### src/rtl/imem_loader.sv
// Boot-time instruction-memory loader: streams program words into IMEM, holds the core in reset, then releases it at START_PC.
// Optional trailing-checksum verification is enabled by defining IMEM_LOADER_CHECKSUM_EN.
module imem_loader #(
  parameter int START_PC = 600,
  parameter int CNT_W    = 16
) (
  input  logic             clk,
  input  logic             rst,
  input  logic             start,
  input  logic [31:0]      base_addr,
  input  logic [CNT_W-1:0] word_count,
  input  logic             in_valid,
  input  logic [31:0]      in_data,
  output logic             in_ready,
  output logic             mem_we,
  output logic [31:0]      mem_addr,
  output logic [31:0]      mem_wdata,
  output logic             core_rst,
  output logic [31:0]      pc_start,
  output logic             busy,
  output logic             done,
  output logic             err
);

  typedef enum logic [2:0] {
    S_IDLE,
    S_LOAD,
`ifdef IMEM_LOADER_CHECKSUM_EN
    S_CSUM,
`endif
    S_RELEASE,
    S_RUN
  } state_t;

  state_t           r_state;
  state_t           w_next;
  logic [31:0]      r_ptr;
  logic [CNT_W-1:0] r_remain;
  logic             r_mem_we;
  logic [31:0]      r_mem_addr;
  logic [31:0]      r_mem_wdata;
  logic             r_done;
  logic             r_err;
  logic             w_xfer;
  logic             w_last;
  logic             w_reject;
  logic [32:0]      w_end;
`ifdef IMEM_LOADER_CHECKSUM_EN
  logic [31:0]      r_sum;
`endif

  // One-past-the-end address in 33 bits; landing exactly on 2^32 is still legal.
  assign w_end    = {1'b0, base_addr} + (33'(word_count) << 2);
  assign w_reject = (word_count == '0) || (base_addr[1:0] != 2'b00) ||
                    (w_end > 33'h1_0000_0000);
  assign w_xfer   = in_valid && in_ready;
  assign w_last   = (r_remain == CNT_W'(1));

  always_ff @(posedge clk or posedge rst) begin
    if (rst) r_state <= S_IDLE;
    else     r_state <= w_next;
  end

  always_comb begin
    w_next = r_state;
    case (r_state)
      S_IDLE:    if (start && !w_reject) w_next = S_LOAD;
`ifdef IMEM_LOADER_CHECKSUM_EN
      S_LOAD:    if (w_xfer && w_last) w_next = S_CSUM;
      S_CSUM:    if (w_xfer) w_next = (in_data == r_sum) ? S_RELEASE : S_IDLE;
`else
      S_LOAD:    if (w_xfer && w_last) w_next = S_RELEASE;
`endif
      S_RELEASE: w_next = S_RUN;
      S_RUN:     w_next = S_RUN;
      default:   w_next = S_IDLE;
    endcase
  end

  always_comb begin
    in_ready = 1'b0;
    busy     = 1'b0;
    core_rst = 1'b1;
    case (r_state)
      S_LOAD:    begin in_ready = 1'b1; busy = 1'b1; end
`ifdef IMEM_LOADER_CHECKSUM_EN
      S_CSUM:    begin in_ready = 1'b1; busy = 1'b1; end
`endif
      S_RELEASE: busy = 1'b1;
      S_RUN:     core_rst = 1'b0;
      default:   ;
    endcase
  end

  always_ff @(posedge clk or posedge rst) begin
    if (rst) begin
      r_ptr       <= '0;
      r_remain    <= '0;
      r_mem_we    <= 1'b0;
      r_mem_addr  <= '0;
      r_mem_wdata <= '0;
      r_done      <= 1'b0;
      r_err       <= 1'b0;
`ifdef IMEM_LOADER_CHECKSUM_EN
      r_sum       <= '0;
`endif
    end else begin
      r_mem_we <= 1'b0;
      r_err    <= 1'b0;
      r_done   <= (r_state == S_RELEASE);
      if (r_state == S_IDLE && start) begin
        if (w_reject) begin
          r_err <= 1'b1;
        end else begin
          r_ptr    <= base_addr;
          r_remain <= word_count;
`ifdef IMEM_LOADER_CHECKSUM_EN
          r_sum    <= '0;
`endif
        end
      end
      if (r_state == S_LOAD && w_xfer) begin
        r_mem_we    <= 1'b1;
        r_mem_addr  <= r_ptr;
        r_mem_wdata <= in_data;
        r_ptr       <= r_ptr + 32'd4;
        r_remain    <= r_remain - CNT_W'(1);
`ifdef IMEM_LOADER_CHECKSUM_EN
        r_sum       <= r_sum + in_data;
`endif
      end
`ifdef IMEM_LOADER_CHECKSUM_EN
      // The trailer is only compared, never written to memory.
      if (r_state == S_CSUM && w_xfer && in_data != r_sum) r_err <= 1'b1;
`endif
    end
  end

  assign mem_we    = r_mem_we;
  assign mem_addr  = r_mem_addr;
  assign mem_wdata = r_mem_wdata;
  assign done      = r_done;
  assign err       = r_err;
  assign pc_start  = 32'(START_PC);

endmodule
### config.mk
export PLATFORM = ihp-sg13g2
export DESIGN_NAME = imem_loader
export DESIGN_NICKNAME = d
export VERILOG_FILES = /design/src/rtl/imem_loader.sv
export SDC_FILE = /design/constraint.sdc
export NUM_CORES = 1
export LEC_CHECK = 0
export BUFFER_PORTS_ARGS = -buffer_cell sg13g2_buf_2
export CORE_MARGIN = 35
export CORE_UTILIZATION = 56
export DETAILED_ROUTE_END_ITERATION = 10
export PLACE_DENSITY_LB_ADDON = 0.3
export SETUP_SLACK_MARGIN = 0.3
export SLEW_MARGIN = 5
export SYNTH_ARGS = -nofsm -noshare
export SYNTH_HDL_FRONTEND = slang
export SYNTH_SLANG_ARGS = --single-unit
### constraint.sdc
create_clock -name clk -period 4 [get_ports clk]
set_clock_uncertainty 0.15 [all_clocks]
set_input_delay 1 -clock clk [delete_from_list [all_inputs] [get_ports clk]]
set_output_delay 1 -clock clk [all_outputs]
set_load 0.05 [all_outputs]
# After elaboration in Yosys (flattened, before gate mapping)
# Index checks and enable logic that the tools add are counted.
[word_totals] reg_bits=118 output_inout_bits=102
[classes] addsub=3 n_lt_le_gt_ge=1 eq_ne=7 muxes=15 n_reduce_logical=16
[op_table] cell="two-way mux 32 bit" n=3
[op_table] cell="two-way mux 16 bit" n=3
[op_table] cell="adder 32 x 18 -> 33 bit" n=1
[op_table] cell="greater-than comparator 33 bit (second input constant)" n=1
[op_table] cell="adder 32 x 3 -> 32 bit (second input constant)" n=1
[op_table] cell="equality test 16 x 1 -> 1 bit (second input constant)" n=1
[op_table] cell="logical NOT 16 bit" n=1
[op_table] cell="subtractor 16 x 1 -> 16 bit (second input constant)" n=1
[op_table] cell="case mux 3 bit (3 select lines)" n=1
[op_table] cell="equality test 3 x 2 -> 1 bit (second input constant)" n=2
[op_table] cell="two-way mux 1 bit" n=6
[op_table] cell="two-way mux 3 bit" n=2
[op_table] cell="logical AND 1 bit" n=5
[op_table] cell="inequality test 2 bit (second input constant)" n=2
[op_table] cell="AND reduction 2 bit" n=2
[op_table] cell="nonzero test 2 bit" n=2
[op_table] cell="OR reduction 2 bit" n=2
[op_table] cell="equality test 3 x 1 -> 1 bit (second input constant)" n=1
[op_table] cell="logical NOT 3 bit" n=1
[op_table] cell="logical OR 1 bit" n=2
[op_table] cell="inequality test 2 x 1 -> 1 bit (second input constant)" n=1
[op_table] cell="logical NOT 1 bit" n=1

# Depth between registers and ports, before layout
# Gate-level depths: netlist of the first run.
[depth] word_depth=7 ltp_mapped=15 ltp_nobuf=10

# Least setup slack after synthesis of the first run
# OpenSTA, ideal clock, no wires.
[synth_timing] path_type="in2reg" startpoint="input port base_addr[7]" endpoint="register r_remain[2]" setup_time_ns=0.134 arrival_ns=2.653 t_required_ns=3.716 setup_slack_ns=1.063 cell_stages=14 n_path_buf=4 path_cell_list="buf_4 xnor2_1 nor4_2 a21oi_1 and4_1 nor4_1 nand4_1 or4_1 or4_1 buf_4 nand2_1 buf_8 buf_8 a221oi_1"
[synth_between] elab_chain_cells=5
[synth_lines] element="start, declared" line_no="10" source="input logic [31:0] base_addr,"
[synth_lines] element="adder 32 x 18 -> 33 bit" line_no="53" source="assign w_end = {1'b0, base_addr} + (33'(word_count) << 2);"
[synth_lines] element="greater-than comparator 33 bit" line_no="55" source="(w_end > 33'h1_0000_0000);"
[synth_lines] element="logical OR 1 bit" line_no="54" source="assign w_reject = (word_count == '0) || (base_addr[1:0] != 2'b00) ||"
[synth_lines] element="inequality test 2 x 1 -> 1 bit (no line)"
[synth_lines] element="AND reduction 2 bit (no line)"
[synth_lines] element="end signal, assigned" line_no="116" source="r_remain <= word_count;"
[synth_lines] element="end signal, assigned" line_no="127" source="r_remain <= r_remain - CNT_W'(1);"
[synth_lines] element="end, declared" line_no="38" source="logic [CNT_W-1:0] r_remain;"
# No other way between the ends.
# A chain may end at the register's enable or synchronous reset.

# Worst setup path in the final report of the first run
[layout_timing] startpoint="input port word_count[5]" endpoint="register r_ptr[12]"
[layout_between] elab_chain_cells=5 word_cells_on_any_way=7 classes_between="add/sub: 1; order compare: 1; eq/ne: 1; reduce/logical: 4"
[layout_lines] element="start, declared" line_no="11" source="input logic [CNT_W-1:0] word_count,"
[layout_lines] element="adder 32 x 18 -> 33 bit / logical NOT 16 bit (equally long branches)" line_no="53, 54"
[layout_lines] element="greater-than comparator 33 bit / logical OR 1 bit (equally long branches)" line_no="55, 54"
[layout_lines] element="logical OR 1 bit (*)" line_no="54"
[layout_lines] element="inequality test 2 x 1 -> 1 bit (no line) (*)"
[layout_lines] element="AND reduction 2 bit (no line) (*)"
[layout_lines] element="end signal, assigned" line_no="115" source="r_ptr <= base_addr;"
[layout_lines] element="end signal, assigned" line_no="126" source="r_ptr <= r_ptr + 32'd4;"
[layout_lines] element="end, declared" line_no="37" source="logic [31:0] r_ptr;"
# Every way passes the cells marked *; elsewhere a longest branch is shown, timed or not.

==> summary.txt, run 1 <==
Detailed routing
  – DRC Markers: 0
  – Antenna Violating Nets Remaining: 0
  – 1st-pass router iterations: 5
  – Drt via density: 6.753
  – DR iter-0 viols: 562
  – Drt wl/cell: 33.32 µm
  – WL final: 37080 µm
  – Vias: 7516

Critical path
  – Worst Path Buf+Inv: 4
  – Family with the most delay on the worst path: simple AND/OR/NAND/NOR gates
  – CP Capture Type: flip-flop
  – R2r setup slk: 1.73 ns
  – Crit path largest cell delay: 0.31 ns
  – Slowest-stage cell, CP: xnor2_1
  – CP Launch Type: input port
  – Most used cell, CP: buf_1
  – Crit path DAT: 3.38 ns
  – CP required: 4.08 ns
  – Crit-path max FO: 8
  – Cells along the critical path: buf_2 > buf_1 > xnor2_1 > nor3_1 > nor3_1 > nand2_1 > a22oi_1 > nand4_1 > or4_1 > nor4_2 > buf_1 > buf_1 > o21ai_1 > a21oi_1
  – Crit Path Category: input port to flip-flop

Worst hold path
  – Hold/Removal Path Class: flip-flop to flip-flop

Power
  – Net Switching: 1.248 mW
  – Power Density: 290.1 nW/µm²
  – Clock power share: 35.3%
  – Seq pwr share: 45.0%
  – VDD IR-drop max: 5.305 mV
  – Switching share of power: 26.51%
  – Internal: 3.457 mW
  – Comb power frac: 19.6%
  – Pleak: 576.7 nW

Floorplan
  – Cell Rows: 40
  – Die area: 50820 µm²
  – Core area: 23440 µm²
  – Die width: 225.4 µm
  – Initial core utilization: 57.71%
  – Die H: 225.4 µm
  – N_taps: 0
  – Top Ports: 186

STA
  – # setup viols final: 0
  – Max-fanout violation count: 1
  – RSZ-0062 raised after global routing: no
  – Tcrit/Tclk final: 82.44%
  – Min Tclk post-route: 3.298 ns
  – Worst Max-Slew Pin Slew: 0.3391 ns
  – FMAX: 0.3033 GHz
  – Setup tns final: 0 ns
  – Final max-slew violation count: 0
  – Slew headroom: 86.48%
  – Fin. Hold Viols: 0

Clock tree
  – Root Buffer: buf_8
  – TritonCTS buffer count: 49
  – CTS max path bufs: 3
  – H-tree depth: 5
  – CTS resizes: 0
  – Hold Buf Count CTS: 0
  – Worst-Skew Late Latency: 0.36 ns
  – CTS tree: done
  – Clock slew at reported path FFs: 0.02 ns
  – Setup Fix Bufs, Post-CTS: 0
  – CTS Sinks: 117

Yosys
  – Register area share after synthesis: 42.37%
  – Cell taking the most area after synthesis: dfrbpq_1
  – #FFs+latches synth: 117
  – Syn Inst Count: 902
  – Synthesized cell area: 13530 µm²
  – Cell variety after synth: 37
  – Syn. warnings: 1
  – Main synth FF type: dfrbpq_1
  – Avg Cell Area, Syn: 15.00 µm²
  – Synth area leaders: dfrbpq_1 42%, mux2_1 6.6%, o21ai_1 5.4%, nand3_1 4.6%, nand2_1 3.8%
  – Synth top area share: 42.37%

Global routing
  – Total grt overflow: 0
  – Initial antenna violation count: 0
  – First-pass GRT wire length: 54740 µm
  – All-Layer GR Usage: 9.304%
  – Largest net degree at the start of global routing: 17
  – Vias in the first global route: 7421

Cells and area
  – Layout Area Growth over Synthesis: 19.89%
  – Final non-filler cell total: 1113
  – N_diodes: 0
  – Share of layout cells above drive strength 1: 19.32%
  – Fillers: 1065
  – Nets: 1188

Job
  – Max-cap viol count: 0

Place
  – PortBufs: 153
  – Placed Cells: 1053
  – Routability Congestion: 0.5888
  – DP Wirelength: 29200 µm

Run status
  – Status: finished, violations left
  – Failing checks: max-fanout violations
-- cells by family (layout without fill, tap and decap cells) --
family          Yosys count  count (layout)  synth area share, %
compound gates          186             186                14.32
buf+inv                 164             345                9.845
other cells               2              32               0.1073
simple gates            367             367                24.96
xor+xnor                 17              17                1.824
flops                   117             117                42.37
mux                      49              49                6.572
-- metrics by stage --
stage / hold slack, ns / cell area (µm²) / total power [mW] / utilization [%] / worst slack, ns
2_1_floorplan: 0.1084 / 13750 / 2.752 / - / 0.6367
3_3_place_gp: 0.1225 / 14650 / 3.008 / 62.52 / 0.4629
3_5_place_dp: 0.1250 / 14650 / 3.026 / 62.52 / 0.4046
4_1_cts: 0.1319 / 16220 / 4.696 / 69.19 / 0.7875
5_1_grt: 0.1418 / 16220 / 4.858 / 69.19 / 0.5168
6_report: 0.1291 / 16220 / 4.706 / 69.19 / 0.7024
-- power by group through the flow --
stage          Sequential, mW  Combinational [mW]  Clock (mW)
2_1_floorplan            2.29               0.458           0
3_3_place_gp             2.11               0.897           0
3_5_place_dp             2.12               0.907           0
4_1_cts                  2.12               0.920        1.66
5_1_grt                  2.14               0.992        1.72
6_report                 2.12               0.924        1.66
-- cell usage after synthesis (23+ instances only) --
| master | number |
|---|---|
| a221oi_1 | 31 |
| nor3_1 | 31 |
| nor2_1 | 58 |
| nand2_1 | 70 |
| inv_1 | 58 |
| a21oi_1 | 48 |
| mux2_1 | 49 |
| buf_2 | 25 |
| nand3_1 | 68 |
| nand4_1 | 23 |
| o21ai_1 | 80 |
| dfrbpq_1 | 117 |
| buf_1 | 62 |
| and2_1 | 23 |
-- sequential cells by signal (all words and copies together) (netlist names) --
signal	cells
mem_addr	32
mem_wdata	32
r_ptr	32
r_remain	16
r_state	2
done	1
err	1
mem_we	1
-- final cells by class --
type                       instances  area, µm²  area share (%)
sequential                       117       5732           35.34
multi-input combinational        619       6450           39.77
tie                               32      232.2           1.432
timing repair buffer             227       1925           11.87
clock buffer                      49       1504           9.274
inverter                          58      315.7           1.947
clock inverter                    11      59.88          0.3692
-- cells in the final DEF (no fill, tap or decap), drive strengths merged, types with 28 or more instances in the layout --
cell type  count
buf          276
nor2          61
mux2          49
nand2         71
nor3          34
a21oi         50
tielo         28
dfrbpq       117
a221oi        31
o21ai         80
inv           69
nand3         68
-- worst reg2reg max path: stages, from the launching register on --
cell and delay (ns):
dfrbpq_1 0.23, nand4_1 0.25, nor4_1 0.24, nand4_1 0.35
nor3_2 0.16, and3_1 0.21, and2_1 0.16, nand4_1 0.16
nand3_1 0.08, o21ai_1 0.05, a221oi_1 0.08
-- worst paths after layout --
path	from	end	cells after the start
min in group asynchronous	rst	r_ptr[13]$_DFFE_PP0P_	2
worst max-delay path	word_count[5]	r_ptr[12]$_DFFE_PP0P_	14
worst max register to register	r_ptr[13]$_DFFE_PP0P_	r_ptr[31]$_DFFE_PP0P_	10
max in group asynchronous	rst	r_remain[15]$_DFFE_PP0P_	5
worst min register to register	mem_addr[8]$_DFFE_PP0P_	mem_addr[8]$_DFFE_PP0P_	2
worst min-delay path	mem_addr[8]$_DFFE_PP0P_	mem_addr[8]$_DFFE_PP0P_	2
-- metal layers --
metal | GRT usage [%] | part of all wire (%) | wire length, µm | up-vias
Metal5 | 0 | 0.081 | 30 | -
Metal4 | 0.09204 | 4.8 | 1789 | 6
Metal3 | 15.03 | 46 | 16920 | 328
Metal2 | 22.86 | 49 | 18340 | 3563
Metal1 | - | - | - | 3619
No activity file was read; power rests on OpenSTA's default activity.
==> run 2, diff against run 1 <==
--- a/config.mk
+++ b/config.mk
@@ -7,7 +7,7 @@
 export LEC_CHECK = 0
 export BUFFER_PORTS_ARGS = -buffer_cell sg13g2_buf_2
 export CORE_MARGIN = 35
-export CORE_UTILIZATION = 56
+export CORE_UTILIZATION = 51
 export DETAILED_ROUTE_END_ITERATION = 10
 export PLACE_DENSITY_LB_ADDON = 0.3
 export SETUP_SLACK_MARGIN = 0.3
==> constraint.sdc (replaced) <==
create_clock -name clk -period 3 [get_ports clk]
set_clock_uncertainty 0.15 [all_clocks]
set_input_delay 0.75 -clock clk [delete_from_list [all_inputs] [get_ports clk]]
set_output_delay 0.75 -clock clk [all_outputs]
set_load 0.05 [all_outputs]
==> run 2 against run 1 <==
Critical endpoint is now r_ptr[4]$_DFFE_PP0P_. Critical path type unchanged. Wire length decreased by 2.3%. Non-clock buffer count increased by 56. Sequential power increased by 33%. Highest routed layer unchanged. The flow still finishes with violations (max-fanout violations).
==> summary.txt, run 2 (same netlist as run 1, synthesis figures left out) <==
Power
  – VDD IR-drop max: 2.755 mV (-48%)
  – Total power: 6.253 mW (+33%)
  – Pleak: 683.6 nW (+19%)
  – Power Density: 371.4 nW/µm² (+28%)

Floorplan
  – Initial core utilization: 52.37% (-5.3 points)
  – Top Ports: 186 (unchanged)
  – Cell Rows: 42 (+5.0%)
  – Die width: 232.9 µm (+3.3%)
  – Die area: 54230 µm² (+6.7%)
  – Core area: 25830 µm² (+10%)
  – N_taps: 0 (unchanged)
  – Die H: 232.9 µm (+3.3%)

Job
  – Max-cap viol count: 0 (unchanged)

Global routing
  – Total grt overflow: 0 (unchanged)
  – Initial antenna violation count: 0 (unchanged)
  – First-pass GRT wire length: 53250 µm (-2.7%)
  – Largest net degree at the start of global routing: 17 (unchanged)
  – Vias in the first global route: 7375 (-0.62%)
  – All-Layer GR Usage: 8.507% (-0.80 points)

STA
  – Min Tclk post-route: 2.625 ns
  – Setup tns final: 0 ns (unchanged)
  – RSZ-0062 raised after global routing: no
  – Tcrit/Tclk final: 87.50%
  – Slew headroom: 87.23% (+0.76 points)
  – Fin. Hold Viols: 0 (unchanged)
  – Final max-slew violation count: 0 (unchanged)
  – Setup WS post-layout: 0.3751 ns (-0.3274 ns)
  – FMAX: 0.3810 GHz
  – Worst Max-Slew Pin Slew: 0.3201 ns (-0.01899 ns)
  – # setup viols final: 0 (unchanged)
  – Max-fanout violation count: 1 (unchanged)

Run status
  – Failing checks: max-fanout violations
  – Status: finished, violations left

Place
  – Routability Congestion: 0.5701 (-3.2%)
  – Dpl ws: 0.01923 ns (-0.3854 ns)
  – DP Wirelength: 29360 µm (+0.57%)
  – PortBufs: 153 (unchanged)

Detailed routing
  – DRC Markers: 0 (unchanged)
  – DR iter-0 viols: 615 (+9.4%)
  – Drt via density: 6.407 (-5.1%)
  – Drt wl/cell: 30.98 µm (-7.0%)
  – Wl on Metal2: 18030 µm (-1.7%)
  – WL Metal3: 16580 µm (-2.1%)
  – WL final: 36210 µm (-2.3%)
  – Vias: 7490 (-0.35%)
  – Metal4 WL: 1585 µm (-11%)
  – Antenna Violating Nets Remaining: 0 (unchanged)
  – 1st-pass router iterations: 7 (+2)

Critical path
  – CP Launch Type: input port
  – Most used cell, CP: buf_1
  – Slowest-stage cell, CP: nand4_1
  – Crit-path max FO: 8 (unchanged)
  – Crit Path Category: input port to flip-flop
  – CP Capture Type: flip-flop
  – Crit path largest cell delay: 0.23 ns (-0.08 ns)
  – CP required: 3.07 ns (-1.01 ns)
  – Crit path DAT: 2.70 ns (-0.68 ns)
  – Cells along the critical path: buf_2 > xnor2_1 > nor3_2 > a221oi_1 > buf_1 > nand4_1 > buf_1 > nand2_1 > a21oi_1 > a21o_2 > nor4_2 > buf_1 > buf_8 > o21ai_1 > a221oi_1

Cells and area
  – Commonest non-fill, non-tap cell in the layout: buf_2
  – Final Util: 65.18% (-4.0 points)
  – Sequential Area: 5732 µm² (unchanged)
  – Nets: 1244 (+4.7%)
  – Most frequent cells in the layout: 169 x buf_2, 117 x dfrbpq_1, 101 x buf_1
  – Area of the multi-input gates: 6503 µm² (+0.82%)
  – Share of layout cells above drive strength 1: 21.73% (+2.4 points)
  – N_diodes: 0 (unchanged)
  – Layout Area Growth over Synthesis: 24.48%
  – Fillers: 1296 (+22%)

Clock tree
  – Clock slew at reported path FFs: 0.02 ns (about the same)
  – CTS max path bufs: 3 (unchanged)
  – CTS tree: done
  – Root Buffer: buf_8
  – Hold Buf Count CTS: 0 (unchanged)
  – TritonCTS buffer count: 49 (unchanged)
  – H-tree depth: 5 (unchanged)
  – Worst-Skew Late Latency: 0.37 ns (about the same)
  – CTS Sinks: 117 (unchanged)

Worst hold path
  – Hold/Removal Path Class: flip-flop to flip-flop
-- run 2: layer usage --
layer	vias to the layer above	track usage (%)	part of all wire, %
Metal2	3463	20.96	50
Metal1	3731	-	-
Metal5	-	0	0.044
Metal3	294	13.77	46
Metal4	2	0	4.4
-- run 2: worst paths after layout --
path	slack, ns	end	depth (start not counted)	startpoint
max	0.38	r_ptr[4]$_DFFE_PP0P_	15	word_count[6]
min	0.13	mem_addr[17]$_DFFE_PP0P_	2	mem_addr[17]$_DFFE_PP0P_
max reg2reg	0.74	r_ptr[31]$_DFFE_PP0P_	10	r_ptr[13]$_DFFE_PP0P_
min reg2reg	0.13	mem_addr[17]$_DFFE_PP0P_	2	mem_addr[17]$_DFFE_PP0P_
max in group asynchronous	1.62	r_remain[11]$_DFFE_PP0P_	4	rst
min in group asynchronous	0.51	r_ptr[29]$_DFFE_PP0P_	2	rst
-- run 2: per-stage QoR --
stage          instance area [µm²]  hold WS (ns)  cells
3_3_place_gp                 15070        0.1226   1094
6_report                     16840        0.1279   1169
5_1_grt                      16840        0.1470   1169
4_1_cts                      16630        0.1318   1154
2_1_floorplan                13750        0.1084    932
3_5_place_dp                 15070        0.1260   1094
-- run 2: what timing repair did --
item                                    in CTS  in global routing
setup buffers                                0                 15
resized for setup                            0                 17
endpoints found under the setup margin       0                 35
-- run 2: cell type report --
type / count / share of cell area, %
clock buffer: 49 / 8.932
timing repair buffer: 283 / 14.79
sequential: 117 / 34.04
tie: 32 / 1.379
inverter: 58 / 1.886
multi-input combinational: 619 / 38.62
clock inverter: 11 / 0.3556
-- run 2: critical path, delay by kind of cell --
kind                      cells  cell delay, ns
xor gates and xnor gates      1            0.19
buffers and inverters         5            0.64
and+or+nand+nor               4            0.51
AOI/OAI and AO/OA             5            0.59
-- run 2: power breakdown --
part	switching [mW]	internal (mW)
logic	0.812	0.430
registers	0.199	2.61
clock network	0.612	1.59
total	1.62	4.63
